## config.mk

```make
export PLATFORM = asap7
export DESIGN_NAME = free_list
export DESIGN_NICKNAME = d
export VERILOG_FILES = /design/src/rtl/free_list.sv
export SDC_FILE = /design/constraint.sdc
export NUM_CORES = 1
export LEC_CHECK = 0
export CORE_AREA = 1 1 23.2 23.4
export CORNER = TC
export CTS_CLUSTER_DIAMETER = 30
export DETAILED_ROUTE_END_ITERATION = 10
export DIE_AREA = 0 0 24.2 24.4
export DONT_BUFFER_PORTS = 1
export SYNTH_ARGS = -nofsm -noshare
export SYNTH_HDL_FRONTEND = slang
export SYNTH_SLANG_ARGS = --single-unit
```

## constraint.sdc

```tcl
# times in ps, capacitances in fF
create_clock -name clk -period 490 [get_ports clk]
set_input_delay 73.5 -clock clk [delete_from_list [all_inputs] [get_ports clk]]
set_output_delay 73.5 -clock clk [all_outputs]
set_load 2 [all_outputs]
```

## src/rtl/free_list.sv

```systemverilog
// ---------------------------------------------------------------------------
// FreeList
//
// Purpose:
//   Physical-register free list for a two-wide rename/retire pipeline. Free
//   physical registers sit in a circular FIFO. Rename takes up to two
//   registers per cycle from the head. Retire returns up to two registers per
//   cycle at the tail. Allocation is all-or-nothing: if the list cannot
//   satisfy every asserted request, nothing is taken and stall is raised.
//   Registers returned in a cycle become allocatable from the next cycle on.
//
// Ports:
//   clk             clock, all state changes on the rising edge
//   rstn            synchronous active-low reset
//   alloc_req_0/1   rename slot 0/1 wants a destination register
//   alloc_preg_0/1  register offered to slot 0/1 (combinational)
//   alloc_grant     every asserted request is satisfied this cycle
//   stall           some request asserted but not granted
//   free_valid_0/1  retire slot 0/1 returns a register
//   free_preg_0/1   register being returned
//   free_count      registers currently held in the list (registered)
//   empty           free_count == 0
//   err_overflow    sticky: a returned register was dropped, list was full
// ---------------------------------------------------------------------------
module free_list #(
    parameter  int NUM_PREG = 64,
    parameter  int NUM_AREG = 32,
    localparam int DEPTH    = NUM_PREG - NUM_AREG,
    localparam int PREG_W   = $clog2(NUM_PREG),
    localparam int PTR_W    = $clog2(DEPTH),
    localparam int CNT_W    = $clog2(DEPTH + 1)
) (
    input  logic              clk,
    input  logic              rstn,
    input  logic              alloc_req_0,
    input  logic              alloc_req_1,
    output logic [PREG_W-1:0] alloc_preg_0,
    output logic [PREG_W-1:0] alloc_preg_1,
    output logic              alloc_grant,
    output logic              stall,
    input  logic              free_valid_0,
    input  logic              free_valid_1,
    input  logic [PREG_W-1:0] free_preg_0,
    input  logic [PREG_W-1:0] free_preg_1,
    output logic [CNT_W-1:0]  free_count,
    output logic              empty,
    output logic              err_overflow
);

    logic [PREG_W-1:0] listQ [DEPTH];
    logic [PTR_W-1:0]  headQ, headD;
    logic [PTR_W-1:0]  tailQ, tailD;
    logic [CNT_W-1:0]  countQ, countD;
    logic              errQ, errD;

    logic [1:0]        nReq;
    logic [1:0]        nGranted;
    logic [1:0]        nAccepted;
    logic [PTR_W-1:0]  headPlus1;
    logic [PTR_W-1:0]  tailSlot1;
    logic [CNT_W-1:0]  countAfterAlloc;
    logic              freeWant0, freeWant1;
    logic              accept0, accept1;

    // Circular pointer advance by 0..2 entries, wrapping DEPTH-1 -> 0.
    // Written as a compare/subtract so a non-power-of-two depth also wraps.
    function automatic logic [PTR_W-1:0] ptrAdd(input logic [PTR_W-1:0] ptr,
                                                 input logic [1:0]       step);
        logic [PTR_W:0] sum;
        sum = {1'b0, ptr} + {{(PTR_W-1){1'b0}}, step};
        if (sum >= (PTR_W+1)'(DEPTH)) begin
            sum = sum - (PTR_W+1)'(DEPTH);
        end
        return sum[PTR_W-1:0];
    endfunction

    // Allocation side. The grant looks only at the registered count, so
    // registers returned this cycle cannot be handed out until next cycle.
    // Slot 1 takes the second entry only when slot 0 is also taking one.
    always_comb begin
        nReq         = {1'b0, alloc_req_0} + {1'b0, alloc_req_1};
        alloc_grant  = (CNT_W'(nReq) <= countQ);
        stall        = (alloc_req_0 | alloc_req_1) & ~alloc_grant;
        nGranted     = alloc_grant ? nReq : 2'd0;
        headPlus1    = ptrAdd(headQ, 2'd1);
        alloc_preg_0 = listQ[headQ];
        alloc_preg_1 = alloc_req_0 ? listQ[headPlus1] : listQ[headQ];
        headD        = ptrAdd(headQ, nGranted);
    end

    // Return side. Register 0 holds the fixed x0 mapping and is never put
    // back. Room is judged after this cycle's grants; slot 0 has priority,
    // so when only one entry is left it is slot 1 that gets dropped.
    always_comb begin
        countAfterAlloc = countQ - CNT_W'(nGranted);
        freeWant0       = free_valid_0 && (free_preg_0 != '0);
        freeWant1       = free_valid_1 && (free_preg_1 != '0);
        accept0         = freeWant0 && (countAfterAlloc < CNT_W'(DEPTH));
        accept1         = freeWant1 &&
                          ((countAfterAlloc + CNT_W'(accept0)) < CNT_W'(DEPTH));
        nAccepted       = {1'b0, accept0} + {1'b0, accept1};
        tailSlot1       = accept0 ? ptrAdd(tailQ, 2'd1) : tailQ;
        tailD           = ptrAdd(tailQ, nAccepted);
        countD          = countAfterAlloc + CNT_W'(nAccepted);
        errD            = errQ | (freeWant0 & ~accept0) | (freeWant1 & ~accept1);
    end

    // State update. Reset reloads the list with every non-architectural
    // register in ascending order and ignores all requests that cycle.
    always_ff @(posedge clk) begin
        if (!rstn) begin
            for (int i = 0; i < DEPTH; i++) begin
                listQ[i] <= PREG_W'(NUM_AREG + i);
            end
            headQ  <= '0;
            tailQ  <= '0;
            countQ <= CNT_W'(DEPTH);
            errQ   <= 1'b0;
        end else begin
            if (accept0) begin
                listQ[tailQ] <= free_preg_0;
            end
            if (accept1) begin
                listQ[tailSlot1] <= free_preg_1;
            end
            headQ  <= headD;
            tailQ  <= tailD;
            countQ <= countD;
            errQ   <= errD;
        end
    end

    assign free_count   = countQ;
    assign empty        = (countQ == '0);
    assign err_overflow = errQ;

endmodule

```

* After elaboration in Yosys (flattened, before gate mapping)
Memory sizes are Yosys's and may differ from the RTL's. A register that Yosys moved wholly into a read port is not among the register bits.
Cells that the tools add are included.
** Cells by class
- Bitwise operators :: 9
- Mux-type cells :: 21
- Add/sub/neg operators :: 13
- Reductions and logical operators :: 9
- $lt $le $gt $ge :: 7
** Operator list (count)
- two-way mux 5 bit :: 8
- greater-or-equal comparator 6 bit, second input constant :: 4
- subtractor 5 x 1 -> 5 bit, second input constant :: 4
- two-way mux 6 bit :: 3
- adder 5 x 1 -> 6 bit, second input constant :: 2
- adder 5 x 2 -> 6 bit :: 2
- less-than comparator 6 bit, second input constant :: 2
- nonzero test 6 bit :: 2
- OR reduction 6 bit :: 2
- two-way mux 1 bit :: 9
- adder 6 x 1 -> 6 bit :: 1
- adder 6 x 2 -> 6 bit :: 1
- <= comparator 2 x 6 -> 1 bit :: 1
- zero test 6 bit :: 1
- subtractor 6 x 2 -> 6 bit :: 1
- adder 1 x 1 -> 2 bit :: 2
- logical AND 1 bit :: 4
- AND 1 bit :: 3
- inverter 1 bit :: 3
- OR 1 bit :: 3
- two-way mux 2 bit :: 1
** Word-level totals
- Memory bits (writable) :: 192
- Input port bits :: 18
- Register bits after elaboration :: 17
- Memories kept :: 1
- Output and inout port bits :: 22
- Word-level logic and storage cells :: 64
** Memory list
- listQ :: depth 32, width 6, read ports 2, clocked after Yosys merged registers in 1, write ports 32, line 50 : logic [PREG_W-1:0] listQ [DEPTH];

* Depth between registers and ports, before layout
Gate-level depths: netlist of the first run.
- Depth after elaboration :: 14
- Mapped depth :: 13
- Depth with buffers taken out :: 11

* Worst setup path before layout of the first run
OpenSTA, ideal clock, no wires.
- Path kind :: reg-to-output
- From :: register headQ[1]
- To :: output port alloc_preg_1[4]
- Required time :: 416.5 ps
- Path buffers :: 3
- Slack :: 66.3 ps
- Stages on the path, launching flop included :: 10
- Arrival :: 350.2 ps
- Cells stage by stage :: DFFHQNx1 > BUFx2 > BUFx2 > BUFx2 > OA211x2 > OR3x1 > OA211x2 > AO21x1 > OA21x2 > OA22x2
** On the way
- Longest elaborated chain between the ends :: 5
- Elaborated cells between the ends (all ways) :: 6
- Classes of those cells :: add/sub: 2; order compare: 1; mux: 2; memory: 1
** Ends and longest elaborated chain
- start: declaration :: line 51 : logic [PTR_W-1:0] headQ, headD;
- start signal: assignment :: line 115 : headQ <= '0;
- start signal: assignment :: line 126 : headQ <= headD;
- adder 5 x 1 -> 6 bit * :: line 70 : sum = {1'b0, ptr} + {{(PTR_W-1){1'b0}}, step};
- subtractor 5 x 1 -> 5 bit / greater-or-equal comparator 6 bit (equally long branches) :: line 72, 71
- two-way mux 5 bit * :: line 71 : if (sum >= (PTR_W+1)'(DEPTH)) begin
- memory (32 x 6 bit) *
- two-way mux 6 bit * :: line 87 : alloc_preg_1 = alloc_req_0 ? listQ[headPlus1] : listQ[headQ];
- end: declaration :: line 38 : output logic [PREG_W-1:0] alloc_preg_1,
Every way passes the cells marked *; elsewhere a longest branch is shown, timed or not.

* Worst setup path in the final report of the first run
- From :: register headQ[1]
- To :: output port alloc_preg_1[1]
Same word-level chain as after synthesis.

==> results of run 1 <==
per-stage QoR:
step	setup WS, ps	utilization	hold slack [ps]
2_1_floorplan	66.34	-	50.21
3_3_place_gp	52.42	0.4387	52.80
3_5_place_dp	48.22	0.4387	53.21
4_1_cts	-9.688	0.4604	0.06099
5_1_grt	-23.47	0.4687	1.566
6_report	-24.98	0.4687	4.253
sequential cells by signal (all words and copies together), names as in the netlist:
signal        flops
headQ             5
tailQ             5
listQ           192
err_overflow      1
free_count        6
worst reg2reg max path, stage by stage, from the launching register on:
cell and delay [ps]:
DFFHQNx1 70, AND4x1 43, AO21x2 56, NAND2x2 35
AOI211x1 44, OA21x2 63, BUFx3 50, AO221x1 45
OA21x2 22
report_power, final:
part / switching (mW) / total (mW) / internal [mW]
combinational: 0.439 / 0.820 / 0.381
clock: 0.199 / 0.443 / 0.244
sequential: 0.0207 / 0.568 / 0.548
total: 0.658 / 1.83 / 1.17
timing repair:
action                                  CTS  global route
pin swaps                                 7            22
hold endpoints to repair                 24             5
cloned                                    4            11
hold buffers                             16             2
setup buffers                            11            17
endpoints found under the setup margin   12            12
resized for setup                        40            18
placed cells by master, fill, tap and decap left out, types with 34 or more instances in the layout:
| cell type | netlist | layout |
|---|---|---|
| DFFHQNx1 | 209 | 206 |
| INVx1 | 187 | 183 |
| OA211x2 | 180 | 180 |
| AO21x1 | 172 | 170 |
| NAND2x1 | 145 | 143 |
| AND2x2 | 93 | 91 |
| AOI21x1 | 82 | 82 |
| AND3x1 | 81 | 81 |
| OR3x1 | 75 | 75 |
| AO32x1 | 75 | 75 |
| OA21x2 | 63 | 63 |
| BUFx3 | 16 | 62 |
| AO221x1 | 60 | 60 |
| AND4x1 | 34 | 34 |
how the worst max path moves through the flow:
stage              from               to  slack [ps]  cells after the start
2_1_floorplan  headQ[1]  alloc_preg_1[4]          66                      9
4_1_cts        headQ[1]  alloc_preg_1[1]         -10                      9
3_5_place_dp   headQ[0]  alloc_preg_1[3]          48                      8
5_1_grt        headQ[0]  alloc_preg_1[0]         -23                      9
3_3_place_gp   headQ[0]  alloc_preg_1[3]          52                      8
6_report       headQ[1]  alloc_preg_1[1]         -25                      8
layout make-up:
cell class                      count  area share
Multi-Input combinational cell   1254      0.5919
Sequential cell                   209      0.2656
Timing Repair Buffer              114     0.05857
Inverter                          190     0.03674
Clock buffer                       22     0.02469
Tap cell                          164     0.02081
Clock inverter                      2    0.001713
metal layers:
layer / global-route usage / wire length, um
M2: 0.3510 / 2634
M3: 0.2900 / 3605
M4: 0.05581 / 1339
M5: 0.02288 / 183
M6: 0 / 9
M7: 0 / 0
cells by family after synthesis:
group	share of synthesized area
XOR/XNOR	0.01028
flip-flops	0.2791
AND/OR/NAND/NOR	0.2041
buffers and inverters	0.1007
adder cells (fa/ha/maj)	0.003405
AO/OA/AOI/OAI	0.4024
==> flow_metrics.tcl, run 1 <==
set metrics [dict create \
    detailed_place.area_sq_um 215.1 \
    port_buffers 0 \
    powerDensity_nw_per_um2 7969 \
    synth_top_area_cell "DFFHQNx1" \
    syn_nets 1850 \
    post-route-drc-count 0 \
    crit_chain "BUFx12f > BUFx16f > OA211x2 > OR3x1 > OA211x2 > OR3x1 > OA21x2 > AO21x1" \
    reg2reg_to "listQ[21][5]" \
    reg2reg_from "free_count[4]" \
    critical-path-top-delay-family "compound AO/OA/AOI/OAI gates" \
    place.gp.congestion 0.6348 \
    worstSkewPairLatency_ps 84 \
    slew-limit-headroom 0.3726 \
    clock-sinks 209 \
    holdCritPathClass "in2reg" \
    dieArea_sq_um 590.5 \
    ys_top_cells_by_count "209 x DFFHQNx1, 187 x INVx1, 180 x OA211x2" \
    crit_type "reg2out" \
    avgSynthCellArea_sq_um 0.1194 \
    vias 19660 \
    start_kind "register" \
    cts.htree.levels 1 \
    worst_path_max_delay_cell "DFFHQNx3" \
    setup_slack_ps -24.98 \
    finalCriticalPeriod_ps 515.0 \
    postLayoutCellArea_sq_um 229.8 \
    cts_buffers 15 \
    setup_viol 11 \
    period_share 1.051 \
    worst_slew_pin_slew_ps 200.8 \
    clk_pin_slew_ps 16 \
    area_growth_pct 5.222 \
    cts-root-buf "BUFx8" \
    wl_per_cell_um 3.976 \
    total_power_mw 1.831 \
    dr.pass1.iters 4 \
    setup_tns_ps -174.7 \
    regArea_sq_um 61.02 \
    hold_path_depth 1 \
    synth-seq-cells 209 \
    final_layout_size_suffix_gt1_frac 0.3127 \
    io_pins 40 \
    synthCells 1829 \
    die_y_um 24.40 \
    finish.net_count 1805 \
    final_cells 1955 \
    initial_core_util 0.4454 \
    final.fill_count 2536 \
    post-synth-top-count-cell "DFFHQNx1" \
    fmax_mhz 1942 \
    grt_usage 0.1478 \
    viasPerCell 10.06 \
    multi_input_area_sq_um 136.0 \
    grt_max_degree 124 \
    synth_area_leaders "DFFHQNx1 28%, OA211x2 9.6%, AO21x1 6.9%" \
    ys_seq_area_frac 0.2791 \
    worstPathArrival_ps 441 \
    dp.cells 1870 \
    dp_hpwl_um 4978 \
    crit_fanout 52 \
    netlist-cell-type-count 40 \
    rsz0062_at_grt "yes" \
    ff2ff_path_depth 8 \
    violations "setup timing" \
    ir_drop_mv 2.880 \
    synth_flop_cell "DFFHQNx1" \
    diodes 0 \
    endpoint_kind "output port" \
    wirelength_um 7773 \
    slew_violations 0 \
    yosysWarnings 1 \
    cts_tree "built" \
    synthArstFlopShare 0 \
    p_leak_nw 230.1 \
    clockBufferDepth 3 \
    drt_iter0_markers 621 \
    synth_top_cell_area_share 0.2791 \
    holdPathEnd "tailQ[1]" \
    core_sq_um 490.2 \
    ant_nets 0 \
    syn_area_sq_um 218.4 \
    rrSetupSlack_ps 46 \
    status "complete, but fails checks" \
    critPathMaxStageDelay_ps 81 \
    overflow 0 \
    die_x_um 24.20 \
    cp.required_ps 417 \
    hp-start "rstn" \
    finalHoldViolations 0 \
    critical_path_buf_inv_count 2 \
    fin_skew_ps 7.386 \
    std_cell_rows 82 \
    drv_cap 0 \
    grt_pass1_vias 15610 \
    grt_first_pass_wirelength_um 10400 \
]
Power figures use the tool's default switching activity.
==> run 2, diff against run 1 <==
- REMOVE_ABC_BUFFERS: default -> 1
==> flow_metrics.tcl, run 2 (synthesis results as in run 1) <==
set metrics [dict create \
    rsz0062_at_grt "yes" \
    finalHoldViolations 0 \
    reg2reg_from "free_count[4]" \
    holdPathEnd "listQ[12][3]" \
    die_y_um 24.40 \
    clkPwrFrac 0.233 \
    overflow 0 \
    cts-root-buf "BUFx8" \
    endpoint_kind "output port" \
    final_layout_size_suffix_gt1_frac 0.3156 \
    regArea_sq_um 61.02 \
    setup_tns_ps -100.1 \
    ant_nets 0 \
    setup_viol 9 \
    area_growth_pct 5.222 \
    powerDensity_nw_per_um2 7892 \
    io_pins 40 \
    p_seq_frac 0.314 \
    p_sw_uw 659.8 \
    violations "setup timing" \
    dp_hpwl_um 4958 \
    place.gp.congestion 0.6359 \
    worstPathArrival_ps 438 \
    reg2reg_to "listQ[2][0]" \
    worst_slew_pin_slew_ps 182.0 \
    drt_iter0_markers 750 \
    crit_fanout 7 \
    pre_cts_ws_ps 50.36 \
    status "complete, but fails checks" \
    grt_max_degree 125 \
    finalCriticalPeriod_ps 511.1 \
    viasPerCell 10.03 \
    setup_slack_ps -21.06 \
    cts_buffers 14 \
    final.fill_count 2625 \
    post-route-drc-count 0 \
    holdCritPathClass "in2reg" \
    critical-path-top-delay-family "compound AO/OA/AOI/OAI gates" \
    core_sq_um 490.2 \
    finish.net_count 1814 \
    clk_pin_slew_ps 18 \
    multi_input_area_sq_um 135.6 \
    slew_violations 0 \
    initial_core_util 0.4454 \
    dr.pass1.iters 4 \
    vias 19700 \
    diodes 0 \
    grt_usage 0.1496 \
    wirelength_um 7770 \
    period_share 1.043 \
    hold_path_depth 1 \
    ir_drop_mv 3.156 \
    cts_tree "built" \
    die_x_um 24.20 \
    clockBufferDepth 3 \
    clock-sinks 209 \
    std_cell_rows 82 \
    p_leak_nw 232.0 \
    drv_cap 0 \
    slew-limit-headroom 0.4312 \
    critPathMaxStageDelay_ps 74 \
    grt_first_pass_wirelength_um 10560 \
    port_buffers 0 \
    layout_commonest_cell "DFFHQNx1" \
    total_power_mw 1.813 \
    p_sw_frac 0.3639 \
    worst_path_max_delay_cell "DFFHQNx3" \
    worstSkewPairLatency_ps 85 \
    grt_pass1_vias 16000 \
    hold_ws_ps 2.156 \
    largest-register "listQ" \
    rrSetupSlack_ps 41 \
    power_frac_comb 0.453 \
    final_cell_mix "206 x DFFHQNx1, 184 x INVx1, 180 x OA211x2" \
    cp.required_ps 417 \
    ff2ff_path_depth 8 \
    p_int_mw 1.153 \
    largest_reg_flops 192 \
    fin_skew_ps 7.716 \
    hp-start "free_preg_1[3]" \
    start_kind "register" \
    wl_per_cell_um 3.956 \
    crit_type "reg2out" \
    cts.htree.levels 1 \
    dieArea_sq_um 590.5 \
    crit_chain "BUFx6f > BUFx12f > OR4x1 > XNOR2x2 > OR3x1 > OA211x2 > AO21x1 > OA211x2 > AO21x1" \
    critical_path_buf_inv_count 2 \
    fmax_mhz 1957 \
    post-route-util 0.4687 \
]
run 2: timing repair:
| action | CTS | global route |
|---|---|---|
| resized for setup | 48 | 24 |
| setup buffers | 24 | 16 |
| gates cloned | 5 | 8 |
| endpoints found under the hold margin | 35 | 5 |
| hold buffers | 11 | 2 |
| setup endpoints to repair | 12 | 12 |
| pin swaps | 8 | 18 |
run 2: stage by stage:
| stage | instances | cell area [sq um] |
|---|---|---|
| after floorplan | 1651 | 204.7 |
| after global placement | 1876 | 215.6 |
| after detailed placement | 1876 | 215.6 |
| after CTS | 1939 | 226.5 |
| after global routing | 1964 | 229.8 |
| final | 1964 | 229.8 |
run 2: worst max-delay path by stage:
stage,from,end,depth (start not counted)
floorplan,headQ[1],alloc_preg_1[4],7
global placement,headQ[2],alloc_preg_1[4],9
detailed placement,headQ[2],alloc_preg_1[4],9
CTS,headQ[1],alloc_preg_1[0],9
global route,headQ[1],alloc_preg_1[0],9
finish,headQ[1],alloc_preg_1[0],9
run 2: layer usage:
metal	vias up	part of all wire	routed length, um	track usage
M4	186	0.15	1199	0.05050
M1	6661	-	-	-
M5	2	0.035	275	0.03249
M2	10860	0.34	2615	0.3469
M3	1988	0.47	3675	0.2983
M7	-	0	0	0
M6	0	0.00051	4	0
run 2: power by group through the flow:
stage	Combinational (mW)	Clock, mW	Sequential [mW]
finish	0.822	0.422	0.569
global route	0.843	0.434	0.570
CTS	0.767	0.421	0.570
detailed placement	0.716	0	0.587
global placement	0.714	0	0.586
floorplan	0.565	0	0.654
run 2: cell type report:
cell class	instances	area share
Tap cell	164	0.02081
Clock buffer	20	0.02272
Timing Repair Buffer	126	0.06257
Inverter	190	0.03681
Multi-Input combinational cell	1252	0.5904
Clock inverter	3	0.001142
Sequential cell	209	0.2656
==> run 3, diff against run 2 <==
- SKIP_LAST_GASP: default -> 1
==> flow_metrics.tcl, run 3 (synthesis results as in run 1) <==
set metrics [dict create \
    cts-root-buf "BUFx8" \
    slew_violations 0 \
    overflow 0 \
    ant_nets 0 \
    regArea_sq_um 61.02 \
    final_layout_size_suffix_gt1_frac 0.3159 \
    fmax_mhz 1952 \
    slew-limit-headroom 0.4333 \
    cts.htree.levels 1 \
    wirelength_um 7801 \
    place.gp.congestion 0.6359 \
    grt_pass1_vias 16010 \
    viasPerCell 10.06 \
    wl_m2_um 2606 \
    drv_cap 0 \
    powerDensity_nw_per_um2 7918 \
    setup_viol 10 \
    setup_slack_ps -22.24 \
    clock-sinks 209 \
    reg2reg_from "free_count[0]" \
    largest-register "listQ" \
    initial_core_util 0.4454 \
    vias 19730 \
    power_frac_comb 0.456 \
    dieArea_sq_um 590.5 \
    p_sw_frac 0.3638 \
    cts_buffers 14 \
    holdCritPathClass "in2reg" \
    p_leak_nw 233.4 \
    total_power_mw 1.823 \
    ir_drop_mv 2.847 \
    layout_commonest_cell "DFFHQNx1" \
    final_cell_mix "206 x DFFHQNx1, 184 x INVx1, 180 x OA211x2" \
    cts_tree "built" \
    grt_usage 0.1497 \
    post-route-drc-count 0 \
    worst_path_max_delay_cell "DFFHQNx2" \
    finalCriticalPeriod_ps 512.2 \
    dp.cells 1876 \
    largest_reg_flops 192 \
    finalHoldViolations 0 \
    final.fill_count 2625 \
    critPathMaxStageDelay_ps 79 \
    p_int_mw 1.159 \
    final_cells 1962 \
    clkPwrFrac 0.232 \
    finish.net_count 1812 \
    worstPathArrival_ps 439 \
    crit_type "reg2out" \
    crit_fanout 19 \
    die_x_um 24.20 \
    wl_m3_um 3719 \
    cp.required_ps 417 \
    grt_max_degree 125 \
    wl_per_cell_um 3.976 \
    crit_chain "BUFx6f > OR4x1 > XNOR2x2 > OR3x1 > OA211x2 > AO21x1 > OA211x2 > AO21x1" \
    clk_pin_slew_ps 18 \
    endpoint_kind "output port" \
    p_seq_frac 0.312 \
    worst_slew_pin_slew_ps 181.3 \
    period_share 1.045 \
    multi_input_area_sq_um 135.6 \
    io_pins 40 \
    fin_skew_ps 7.924 \
    rsz0062_at_grt "yes" \
    std_cell_rows 82 \
    clockBufferDepth 3 \
    diodes 0 \
    cp-startpoint "headQ[0]" \
    drt_iter0_markers 880 \
    status "complete, but fails checks" \
    dp_hpwl_um 4958 \
    die_y_um 24.40 \
    p_sw_uw 663.1 \
    area_growth_pct 5.422 \
    dr.pass1.iters 4 \
    start_kind "register" \
    violations "setup timing" \
    core_sq_um 490.2 \
    worstSkewPairLatency_ps 85 \
    grt_first_pass_wirelength_um 10560 \
    port_buffers 0 \
    hp-start "free_preg_0[0]" \
    m4_length_um 1219 \
]
run 3: cell types whose count changed in the layout (fill, tap and decap cells not counted), moves of 2 or more:
cell / previous run / this run
BUFx6f: 19 / 17
BUFx3: 73 / 69
AO21x2: 6 / 8
BUFx4f: 8 / 4
BUFx12f: 6 / 9
BUFx4: 1 / 4
AO21x1: 170 / 168
BUFx8: 6 / 8
run 3: worst paths after layout:
check | endpoint | slack [ps] | cells past startpoint
worst max-delay path | alloc_preg_1[0] | -22 | 8
worst min-delay path | listQ[22][0] | 2 | 1
worst max register to register | listQ[21][3] | 40 | 8
worst min register to register | listQ[25][0] | 52 | 1
run 3: area by class of cell:
type	instances	area share
Multi-Input combinational cell	1252	0.5891
Sequential cell	209	0.2651
Clock inverter	3	0.001140
Timing Repair Buffer	124	0.06442
Clock buffer	20	0.02268
Inverter	190	0.03680
Tap cell	164	0.02078
run 3: routing by layer:
metal  vias up  track usage  part of all wire
M1        6657            -                 -
M2       10910       0.3468              0.33
M3        1980       0.2982              0.48
M4         180      0.05082              0.16
M5           2      0.03249             0.032
M6           2            0                 0
M7           -            0           0.00038
run 3: worst max-delay path, delay by kind of cell, from the launching register on:
kind,cells,cell delay [ps]
AOI/OAI and AO/OA,4,120
DFF,1,79
and+or+nand+nor,2,75
xor gates and xnor gates,1,39
buffers and inverters,1,34
run 3: what timing repair did:
action                                  4_1_cts  5_1_grt
endpoints found under the setup margin       12       12
endpoints found under the hold margin        35        5
setup buffers                                24       12
hold buffers                                 11        2
gates resized for setup                      40       34
pin swaps                                     6       19
cloned                                        5        9
run 3: through the flow:
stage / utilization / setup WS (ps) / setup TNS [ps] / hold slack (ps) / area [sq um]
after floorplan: - / -1079 / -15702 / 50.21 / 204.7
after CTS: 0.4615 / -21.53 / -93.99 / 0.009021 / 226.2
final: 0.4696 / -22.24 / -116.9 / 2.212 / 230.2
after detailed placement: 0.4399 / 50.36 / 0 / 51.96 / 215.6
after global routing: 0.4696 / -30.74 / -230.5 / 0.5936 / 230.2
after global placement: 0.4399 / 53.14 / 0 / 51.30 / 215.6
run 3: power by group through the flow:
stage / clock [mW] / combinational (mW) / sequential [mW]
2_1_floorplan: 0 / 0.565 / 0.654
3_3_place_gp: 0 / 0.714 / 0.586
3_5_place_dp: 0 / 0.716 / 0.587
4_1_cts: 0.421 / 0.764 / 0.570
5_1_grt: 0.434 / 0.851 / 0.570
6_report: 0.423 / 0.831 / 0.569
